--- src/rtl/rgb_sequence_monitor_if.sv ---
// Colour-bus interface for rgb_sequence_monitor: BGR input from the cycler side,
// decoded index / lock / error status back from the monitor.
interface rgb_sequence_monitor_if;
  logic [2:0] BGR_in;
  logic [2:0] color_idx;
  logic       idx_valid;
  logic       locked;
  logic       seq_error;
  logic [7:0] err_count;
  logic       stall;

  modport master (
    output BGR_in,
    input  color_idx, idx_valid, locked, seq_error, err_count, stall
  );

  modport slave (
    input  BGR_in,
    output color_idx, idx_valid, locked, seq_error, err_count, stall
  );
endinterface

--- src/rtl/rgb_sequence_monitor.sv ---
// Receive-side checker for the cycler's BGR bus: sync, stability filter, decode, order tracking.
// Optional idle timeout / stall pulse enabled by defining RGB_MON_TIMEOUT_EN.
module rgb_sequence_monitor #(
  parameter int STABLE_CYCLES  = 16,
  parameter int LOCK_COUNT     = 4,
  parameter int TIMEOUT_CYCLES = 1024
) (
  input  logic                   clk,
  input  logic                   rst,
  rgb_sequence_monitor_if.slave  bus
);

  localparam int FW = $clog2(STABLE_CYCLES + 1);
  localparam int MW = $clog2(LOCK_COUNT + 1);

  typedef enum logic [1:0] {S_HUNT, S_CHECK, S_LOCKED} state_t;

  // ---------------- input path ----------------
  logic [2:0]    r_sync1, r_sync2, r_prev;
  logic [FW-1:0] r_filt_cnt;
  logic          r_acc_stb;
  logic [2:0]    r_acc_val;

  always_ff @(posedge clk or posedge rst) begin
    if (rst) begin
      r_sync1    <= '0;
      r_sync2    <= '0;
      r_prev     <= '0;
      r_filt_cnt <= '0;
      r_acc_stb  <= 1'b0;
      r_acc_val  <= '0;
    end else begin
      r_sync1 <= bus.BGR_in;
      r_sync2 <= r_sync1;
      r_prev  <= r_sync2;
      if (r_sync2 != r_prev)
        r_filt_cnt <= FW'(1);
      else if (r_filt_cnt != FW'(STABLE_CYCLES))
        r_filt_cnt <= r_filt_cnt + FW'(1);
      // acceptance is registered so the decoder sees a clean strobe/value pair
      r_acc_stb <= (r_filt_cnt == FW'(STABLE_CYCLES));
      r_acc_val <= r_prev;
    end
  end

  // ---------------- change detect / decode ----------------
  logic [2:0] r_last;
  logic       r_have;
  logic [2:0] r_color_idx;
  logic       w_event;
  logic [2:0] w_idx;
  logic [2:0] r_ref_idx;
  logic       w_inorder;

  assign w_event   = r_acc_stb && (!r_have || (r_acc_val != r_last));
  assign w_idx     = r_acc_val - 3'd1;
  assign w_inorder = (w_idx == (r_ref_idx + 3'd1));

  always_ff @(posedge clk or posedge rst) begin
    if (rst) begin
      r_last      <= '0;
      r_have      <= 1'b0;
      r_color_idx <= '0;
    end else if (w_event) begin
      r_last      <= r_acc_val;
      r_have      <= 1'b1;
      r_color_idx <= w_idx;
    end
  end

  // ---------------- sequence FSM ----------------
  state_t        r_state, w_state_nxt;
  logic [MW-1:0] r_match, w_match_nxt;
  logic [2:0]    w_ref_nxt;
  logic          r_locked, w_locked_nxt;
  logic          r_seq_err, w_seq_err_nxt;
  logic [7:0]    r_err_cnt, w_err_cnt_nxt;
  logic          w_stall_nxt;
  logic [7:0]    w_err_inc;

  assign w_err_inc = (r_err_cnt == 8'hFF) ? r_err_cnt : r_err_cnt + 8'd1;

`ifdef RGB_MON_TIMEOUT_EN
  localparam int IW = $clog2(TIMEOUT_CYCLES + 1);
  logic [IW-1:0] r_idle;
  logic          r_stall;
  logic          w_tmo;

  // fires once on the cycle the idle count would reach the limit; the count then parks there
  assign w_tmo = !w_event && (r_state != S_HUNT) && (r_idle == IW'(TIMEOUT_CYCLES - 1));

  always_ff @(posedge clk or posedge rst) begin
    if (rst)
      r_idle <= '0;
    else if (w_event)
      r_idle <= '0;
    else if (r_idle != IW'(TIMEOUT_CYCLES))
      r_idle <= r_idle + IW'(1);
  end
`endif

  always_comb begin
    w_state_nxt   = r_state;
    w_match_nxt   = r_match;
    w_ref_nxt     = r_ref_idx;
    w_locked_nxt  = r_locked;
    w_seq_err_nxt = 1'b0;
    w_err_cnt_nxt = r_err_cnt;
    w_stall_nxt   = 1'b0;
    if (w_event) begin
      w_ref_nxt = w_idx;
      case (r_state)
        S_HUNT: begin
          w_match_nxt = '0;
          w_state_nxt = S_CHECK;
        end
        S_CHECK: begin
          if (w_inorder) begin
            w_match_nxt = r_match + MW'(1);
            if (r_match == MW'(LOCK_COUNT - 1)) begin
              w_state_nxt  = S_LOCKED;
              w_locked_nxt = 1'b1;
            end
          end else begin
            w_seq_err_nxt = 1'b1;
            w_err_cnt_nxt = w_err_inc;
            w_match_nxt   = '0;
          end
        end
        S_LOCKED: begin
          if (!w_inorder) begin
            w_seq_err_nxt = 1'b1;
            w_err_cnt_nxt = w_err_inc;
            w_locked_nxt  = 1'b0;
            w_match_nxt   = '0;
            w_state_nxt   = S_CHECK;
          end
        end
        default: w_state_nxt = S_HUNT;
      endcase
    end
`ifdef RGB_MON_TIMEOUT_EN
    else if (w_tmo) begin
      w_stall_nxt  = 1'b1;
      w_locked_nxt = 1'b0;
      w_state_nxt  = S_HUNT;
    end
`endif
  end

  always_ff @(posedge clk or posedge rst) begin
    if (rst) begin
      r_state   <= S_HUNT;
      r_match   <= '0;
      r_ref_idx <= '0;
      r_locked  <= 1'b0;
      r_seq_err <= 1'b0;
      r_err_cnt <= '0;
    end else begin
      r_state   <= w_state_nxt;
      r_match   <= w_match_nxt;
      r_ref_idx <= w_ref_nxt;
      r_locked  <= w_locked_nxt;
      r_seq_err <= w_seq_err_nxt;
      r_err_cnt <= w_err_cnt_nxt;
    end
  end

`ifdef RGB_MON_TIMEOUT_EN
  always_ff @(posedge clk or posedge rst) begin
    if (rst) r_stall <= 1'b0;
    else     r_stall <= w_stall_nxt;
  end
  assign bus.stall = r_stall;
`else
  // no idle counter in this build; the expression keeps the timeout parameter referenced
  localparam logic STALL_TIE = (TIMEOUT_CYCLES < 0);
  logic w_stall_unused;
  assign w_stall_unused = w_stall_nxt;
  assign bus.stall = STALL_TIE & w_stall_unused;
`endif

  assign bus.color_idx = r_color_idx;
  assign bus.idx_valid = r_have;
  assign bus.locked    = r_locked;
  assign bus.seq_error = r_seq_err;
  assign bus.err_count = r_err_cnt;

endmodule

--- src/flat_wrapper.sv ---
// flat-port wrapper written by rule: the top's interface ports become plain ports
module rgb_sequence_monitor_flat 
#(
  parameter int STABLE_CYCLES  = 16,
  parameter int LOCK_COUNT     = 4,
  parameter int TIMEOUT_CYCLES = 1024
)
  (clk, rst, bus_BGR_in, bus_color_idx, bus_idx_valid, bus_locked, bus_seq_error, bus_err_count, bus_stall);
  rgb_sequence_monitor_if bus_i ();
  input  logic clk;
  input  logic rst;
  input wire logic [$bits(bus_i.BGR_in)-1:0] bus_BGR_in;
  output wire logic [$bits(bus_i.color_idx)-1:0] bus_color_idx;
  output wire logic [$bits(bus_i.idx_valid)-1:0] bus_idx_valid;
  output wire logic [$bits(bus_i.locked)-1:0] bus_locked;
  output wire logic [$bits(bus_i.seq_error)-1:0] bus_seq_error;
  output wire logic [$bits(bus_i.err_count)-1:0] bus_err_count;
  output wire logic [$bits(bus_i.stall)-1:0] bus_stall;
  assign bus_i.BGR_in = bus_BGR_in;
  assign bus_color_idx = bus_i.color_idx;
  assign bus_idx_valid = bus_i.idx_valid;
  assign bus_locked = bus_i.locked;
  assign bus_seq_error = bus_i.seq_error;
  assign bus_err_count = bus_i.err_count;
  assign bus_stall = bus_i.stall;
  rgb_sequence_monitor #(.STABLE_CYCLES(STABLE_CYCLES), .LOCK_COUNT(LOCK_COUNT), .TIMEOUT_CYCLES(TIMEOUT_CYCLES)) u_core (.clk(clk), .rst(rst), .bus(bus_i));
endmodule
--- config.mk ---
export PLATFORM = ihp-sg13g2
export DESIGN_NAME = rgb_sequence_monitor_flat
export DESIGN_NICKNAME = d
export VERILOG_FILES = /design/src/rtl/rgb_sequence_monitor_if.sv /design/src/rtl/rgb_sequence_monitor.sv /design/src/flat_wrapper.sv
export SDC_FILE = /design/constraint.sdc
export NUM_CORES = 1
export LEC_CHECK = 0
export BUFFER_PORTS_ARGS = -buffer_cell sg13g2_buf_2
export CAP_MARGIN = 10
export CELL_PAD_IN_SITES_DETAIL_PLACEMENT = 0
export CELL_PAD_IN_SITES_GLOBAL_PLACEMENT = 2
export CORE_UTILIZATION = 40
export DETAILED_ROUTE_END_ITERATION = 10
export PLACE_DENSITY_LB_ADDON = 0.25
export SLEW_MARGIN = 0
export SYNTH_ARGS = -nofsm -noshare
export SYNTH_HDL_FRONTEND = slang
export SYNTH_SLANG_ARGS = --single-unit
--- constraint.sdc ---
create_clock -name clk -period 1.78 [get_ports clk]
set_input_delay 0.178 -clock clk [delete_from_list [all_inputs] [get_ports clk]]
set_output_delay 0.178 -clock clk [all_outputs]
set_load 0.05 [all_outputs]
==> results.json, run 1 <==
{
  "status": "finished, final reports clean",
  "wl_per_cell_um": 24.0,
  "worstMarginPinSlew_ns": 0.356,
  "rsz0062_at_grt": "no",
  "critPathSlowestCell": "dfrbpq_1",
  "crit_chain": "xor2_1 -> mux2_2 -> and2_1 -> buf_1 -> nor3_1 -> xor2_1",
  "cts_resized": 0,
  "synth_nets": 161,
  "fillers": 465,
  "ioPinCount": 20,
  "grt_start_max_net_pins": 9,
  "drive_gt1_share_pct": 16.1,
  "hold_violations": 0,
  "hold-worst-slack_ns": 0.0440,
  "power_mw": 1.64,
  "place_hpwl_um": 3350,
  "synth_common_cells": "dfrbpq_1, nand2_1, inv_1, xnor2_1, xor2_1",
  "cts-buffers-inserted": 9,
  "postCtsSetupRepairBufs": 0,
  "synth.most_common_cell": "dfrbpq_1",
  "drt.antenna.violating_nets": 0,
  "areaGrowthSynthToFinish_pct": 9.01,
  "grt_antenna_before_repair": 0,
  "rrSetupSlack_ns": 0.42,
  "syn_avg_cell_area_um2": 20.5,
  "tap_cells": 0,
  "worstSetupPathType": "register to register",
  "synth-seq-cells": 40,
  "avgViaCountPerCell": 6.03,
  "reg2reg_from": "u_core.r_acc_val[2]",
  "startpoint_type": "register",
  "worstPathArrival_ns": 1.46,
  "p_leak_nw": 276,
  "yosysWarningCount": 1,
  "route.detailed.drc": 0,
  "cts.sinks": 40,
  "synthFlopType": "dfrbpq_1",
  "hold_end": "u_core.r_sync1[1]",
  "cap_violations": 0,
  "antenna_cells": 0,
  "period_share_pct": 76.6,
  "clk_pin_slew_ns": 0.04,
  "cts_hold_buf": 0,
  "grt_pass1_vias": 1209,
  "crit_top_cell": "xor2_1",
  "hold_depth": 1,
  "instances_no_fill": 186,
  "grt_use_total_pct": 4.34,
  "power_density_nw_per_um2": 471,
  "vias": 1122,
  "port_buffers": 18,
  "synth_area_um2": 3200,
  "finalSetupViolCount": 0,
  "clk_latency_ns": 0.22,
  "die_height_um": 124,
  "period_minus_slack_ns": 1.36,
  "crit_fanout": 8,
  "tns_ns": 0,
  "design_area_um2": 3490,
  "fmax_mhz": 733,
  "start_util_pct": 41.5,
  "final_nets": 193,
  "max_stage_delay_ns": 0.25,
  "min_from": "bus_BGR_in[1]",
  "grt_pass1_wl_um": 7350,
  "multiInputGateArea_um2": 1110,
  "postPlaceCellArea_um2": 3360,
  "cts_tree": "done",
  "drv_fanout": 0,
  "cts-root-buf": "buf_4",
  "dieWidth_um": 124,
  "synth.area.top_cells": "dfrbpq_1, xnor2_1, xor2_1",
  "drt_iter0_markers": 61,
  "synth.distinct_cells": 29,
  "gr-total-overflow": 0,
  "peakVddDrop_mv": 3.35,
  "ctsHtreeMaxLevel": 3,
  "hp-class": "primary input to register",
  "finalMaxSlewViolations": 0,
  "place_inst": 177,
  "drtPass1Iterations": 3,
  "maxSlewHeadroom_pct": 85.8,
  "num_rows": 23,
  "fp.dieArea_um2": 15500,
  "cts_buffer_depth": 2,
  "place.gp.congestion": 0.467,
  "fin_skew_ns": 0.00570,
  "worstSetupEndpointType": "register",
  "synth_top_area_share_pct": 61.2,
  "ys_seq_area_share_pct": 61.2,
  "seq_area_um2": 1960,
  "reg2regPathDepth": 6,
  "reg2reg_to": "u_core.bus.err_count[1]",
  "yosysTopAreaCell": "dfrbpq_1",
  "synthCells": 156,
  "wl_um": 4470,
  "required_ns": 1.88,
  "core_area_um2": 7720
}
## registers in the layout (all words and copies together) (netlist names), 3 cells and up
signal	count
u_core.r_sync2	3
u_core.r_ref_idx	3
u_core.r_prev	3
u_core.r_match	3
u_core.r_acc_val	3
u_core.bus.err_count	8
u_core.r_filt_cnt	5
u_core.r_last	3
u_core.r_sync1	3
## routing by layer
| metal | global-route usage [%] | vias to the layer above | routed length [µm] |
|---|---|---|---|
| Metal5 | 0 | - | 0 |
| Metal4 | 0 | 0 | 52 |
| Metal3 | 6.11 | 6 | 1790 |
| Metal2 | 12.0 | 505 | 2630 |
| Metal1 | - | 611 | - |
## how the worst max path moves through the flow
stage / startpoint / endpoint / slack, ns / cells past startpoint
floorplan: u_core.r_ref_idx[2] / u_core.bus.err_count[6] / 0.47 / 5
global placement: u_core.r_acc_val[2] / u_core.bus.err_count[3] / 0.47 / 6
detailed placement: u_core.r_acc_val[2] / u_core.bus.err_count[1] / 0.44 / 6
CTS: u_core.r_acc_val[2] / u_core.bus.err_count[1] / 0.42 / 6
global route: u_core.r_acc_val[2] / u_core.bus.err_count[5] / 0.32 / 6
finish: u_core.r_acc_val[2] / u_core.bus.err_count[1] / 0.42 / 6
## per-stage QoR
stage                     utilization, %  setup WS [ns]
after CTS                           45.2          0.416
after global placement              43.5          0.471
final                               45.2          0.416
after detailed placement            43.5          0.438
after global routing                45.2          0.318
after floorplan                        -          0.470
## logic make-up (layout without fill, tap and decap cells)
group | after synthesis | count (layout) | share of synthesized area, %
flip-flops | 40 | 40 | 61.2
AND/OR/NAND/NOR | 55 | 55 | 15.7
XOR/XNOR | 22 | 22 | 9.97
other | 1 | 1 | 0.227
buffers and inverters | 16 | 46 | 3.85
AO/OA/AOI/OAI | 15 | 15 | 4.99
multiplexers | 7 | 7 | 4.08
## critical path, delay by kind of cell (launching register included)
family	cells	cell delay, ns
simple gates	2	0.30
xor+xnor	2	0.28
buf+inv	1	0.17
mux	1	0.23
flops	1	0.25
## power by group
| part | switching [mW] | internal (mW) |
|---|---|---|
| clock network | 0.187 | 0.185 |
| logic | 0.0256 | 0.0165 |
| registers | 0.0101 | 1.22 |
| total | 0.223 | 1.42 |
## layout by cell type, fill, tap and decap left out, drive strengths merged
cell / netlist / final
or4: 1 / 1
a21oi: 3 / 3
a221oi: 1 / 1
nor4: 5 / 5
nand4: 5 / 5
and2: 5 / 5
nand3: 4 / 4
tielo: 1 / 1
buf: 5 / 35
a21o: 5 / 5
nand2: 12 / 12
nor3: 5 / 5
inv: 11 / 11
nand2b: 2 / 2
xor2: 11 / 11
nor2: 10 / 10
dfrbpq: 40 / 40
mux2: 7 / 7
xnor2: 11 / 11
or3: 1 / 1
o21ai: 6 / 6
nor2b: 2 / 2
and4: 1 / 1
or2: 2 / 2
## area by class of cell
| class | instances | share of cell area [%] |
|---|---|---|
| tie cells | 1 | 0.208 |
| multi-input cells | 99 | 31.9 |
| repair buffers | 26 | 6.34 |
| clock buffers | 9 | 3.74 |
| inverters | 11 | 1.72 |
| flip-flops and latches | 40 | 56.1 |
No activity file was read; power rests on OpenSTA's default activity.
==> run 2: changes to the inputs <==
- ABC_AREA: default -> 1
- CORE_UTILIZATION: 40 -> 39
- clock period: 1.78 -> 1.31 ns (I/O delays scaled with it)
==> run 2 against run 1 <==
- sequential cell count is the same
- final area grew 8.2%
- first-iteration DRC count is 30% lower
- area after synthesis is 2.5% higher
- register-to-register slack worse by 0.26 ns
- global-route usage increased by 0.35 points
- critical path type unchanged
- largest power group unchanged
==> results.json, run 2 <==
{
  "fin_skew_ns": 0.00492,
  "hold_depth": 0,
  "multiInputGateArea_um2": 1210,
  "vias": 1314,
  "dieWidth_um": 127,
  "wl_um": 4970,
  "cts_tree": "done",
  "worstMarginPinSlew_ns": 0.246,
  "port_buffers": 18,
  "areaGrowthSynthToFinish_pct": 15.0,
  "syn_avg_cell_area_um2": 16.9,
  "worstSetupPathType": "register to register",
  "gr-total-overflow": 0,
  "final_nets": 248,
  "p_leak_nw": 272,
  "crit_top_cell": "nand2_1",
  "synthCells": 194,
  "yosysTopAreaCell": "dfrbpq_1",
  "synth_nets": 199,
  "min_from": "u_core.r_sync1[0]",
  "finalSetupViolCount": 0,
  "required_ns": 1.42,
  "grt_pass1_wl_um": 8220,
  "synth.distinct_cells": 21,
  "place.gp.congestion": 0.489,
  "period_minus_slack_ns": 1.15,
  "seq_area_um2": 1960,
  "power_density_nw_per_um2": 592,
  "hp-class": "register to register",
  "num_rows": 23,
  "cts_buffer_depth": 2,
  "status": "finished, final reports clean",
  "drive_gt1_share_pct": 16.6,
  "maxSlewHeadroom_pct": 90.2,
  "critPathSlowestCell": "dfrbpq_1",
  "antenna_cells": 0,
  "cts-root-buf": "buf_4",
  "final_common_cell": "nand2_1",
  "grt_start_max_net_pins": 9,
  "worstPathArrival_ns": 1.26,
  "finalMaxSlewViolations": 0,
  "cts-buffers-inserted": 9,
  "synth_common_cells": "nand2_1, dfrbpq_1, inv_1",
  "drt_iter0_markers": 43,
  "grt_pass1_vias": 1358,
  "synth_area_um2": 3280,
  "tns_ns": 0,
  "largest_reg_flops": 8,
  "ys_seq_area_share_pct": 59.7,
  "clk_pin_slew_ns": 0.04,
  "power_mw": 2.24,
  "hold_violations": 0,
  "synth_top_area_share_pct": 59.7,
  "grt_antenna_before_repair": 0,
  "crit_chain": "inv_1 -> nor2_1 -> nor3_1 -> a21oi_2 -> buf_1 -> nand2_1 -> nand2_1 -> nand2_1 -> nand2_1 -> nand2_1",
  "synth.most_common_cell": "nand2_1",
  "cts.sinks": 40,
  "rrSetupSlack_ns": 0.16,
  "grt_use_total_pct": 4.69,
  "reg2regPathDepth": 10,
  "fp.dieArea_um2": 16100,
  "cap_violations": 0,
  "synth-seq-cells": 40,
  "final_cell_mix": "nand2_1, dfrbpq_1, buf_2",
  "avgViaCountPerCell": 5.45,
  "reg2reg_to": "u_core.r_state[0]",
  "synth.area.top_cells": "dfrbpq_1, nand2_1, xnor2_1",
  "max_stage_delay_ns": 0.21,
  "worstSetupEndpointType": "register",
  "tap_cells": 0,
  "startpoint_type": "register",
  "ctsHtreeMaxLevel": 3,
  "ioPinCount": 20,
  "hold_end": "u_core.r_sync2[0]",
  "place_hpwl_um": 3730,
  "crit_fanout": 4,
  "drtPass1Iterations": 4,
  "fmax_mhz": 866,
  "fillers": 493,
  "start_util_pct": 41.4,
  "core_area_um2": 7930,
  "clk_latency_ns": 0.22,
  "route.detailed.drc": 0,
  "synthFlopType": "dfrbpq_1",
  "die_height_um": 127,
  "reg2reg_from": "u_core.r_acc_val[2]",
  "period_share_pct": 88.2,
  "peakVddDrop_mv": 4.94,
  "drt.antenna.violating_nets": 0,
  "yosysWarningCount": 1,
  "drv_fanout": 0,
  "hold-worst-slack_ns": 0.197,
  "wl_per_cell_um": 20.6,
  "rsz0062_at_grt": "no"
}
-- run 2: kinds of logic after synthesis --
kind of cell	count (synthesis)	synth area share (%)
simple gates	104	25.3
flops	40	59.7
xor+xnor	16	7.07
mux	1	0.552
buf+inv	18	3.15
other cells	1	0.221
compound gates	14	4.03
-- run 2: power by group --
| group | switching [mW] | total, mW | internal (mW) |
|---|---|---|---|
| clock | 0.251 | 0.503 | 0.251 |
| sequential | 0.0105 | 1.67 | 1.66 |
| combinational | 0.0388 | 0.0646 | 0.0258 |
-- run 2: worst max-delay path: cells and delay by family, from the launching register on --
| kind | cells | cell delay (ns) |
|---|---|---|
| and+or+nand+nor | 7 | 0.50 |
| buffers and inverters | 2 | 0.18 |
| DFF | 1 | 0.21 |
| AOI/OAI and AO/OA | 1 | 0.14 |
-- run 2: metal layers --
| metal | up-vias | routed length (µm) | share of wire (%) | track usage (%) |
|---|---|---|---|---|
| Metal1 | 738 | - | - | - |
| Metal2 | 566 | 2810 | 57 | 12.4 |
| Metal3 | 10 | 2100 | 42 | 7.05 |
| Metal4 | 0 | 57 | 1.1 | 0 |
| Metal5 | - | 0 | 0 | 0 |
-- run 2: layout make-up --
class	instances	area share (%)
Sequential cell	40	52.0
Tie cell	1	0.192
Multi-Input combinational cell	135	32.1
Clock buffer	9	3.46
Timing Repair Buffer	40	9.94
Inverter	16	2.31
-- run 2: worst max path at each step --
stage                     slack (ns)                      end                    start
after detailed placement        0.08  u_core.bus.err_count[2]      u_core.r_acc_val[0]
final                           0.16        u_core.r_state[0]      u_core.r_acc_val[2]
after floorplan                 0.10  u_core.bus.err_count[0]  u_core.bus.err_count[0]
after CTS                       0.05  u_core.bus.err_count[2]      u_core.r_acc_val[0]
after global placement          0.16  u_core.bus.err_count[6]      u_core.r_acc_val[0]
after global routing            0.03  u_core.bus.err_count[3]      u_core.r_acc_val[1]
-- run 2: stage by stage --
step	instance area (µm²)	utilization (%)	worst slack, ns	std cells
after floorplan	3280	-	0.104	194
after global placement	3530	44.5	0.158	223
after detailed placement	3530	44.5	0.0751	223
after CTS	3710	46.8	0.0472	235
after global routing	3780	47.6	0.0269	241
final	3780	47.6	0.155	241
-- run 2: what timing repair did --
item,in CTS,in global routing
resized for setup,0,2
hold endpoints to repair,3,0
hold buffers,3,0
setup buffers,0,7
setup endpoints to repair,0,7
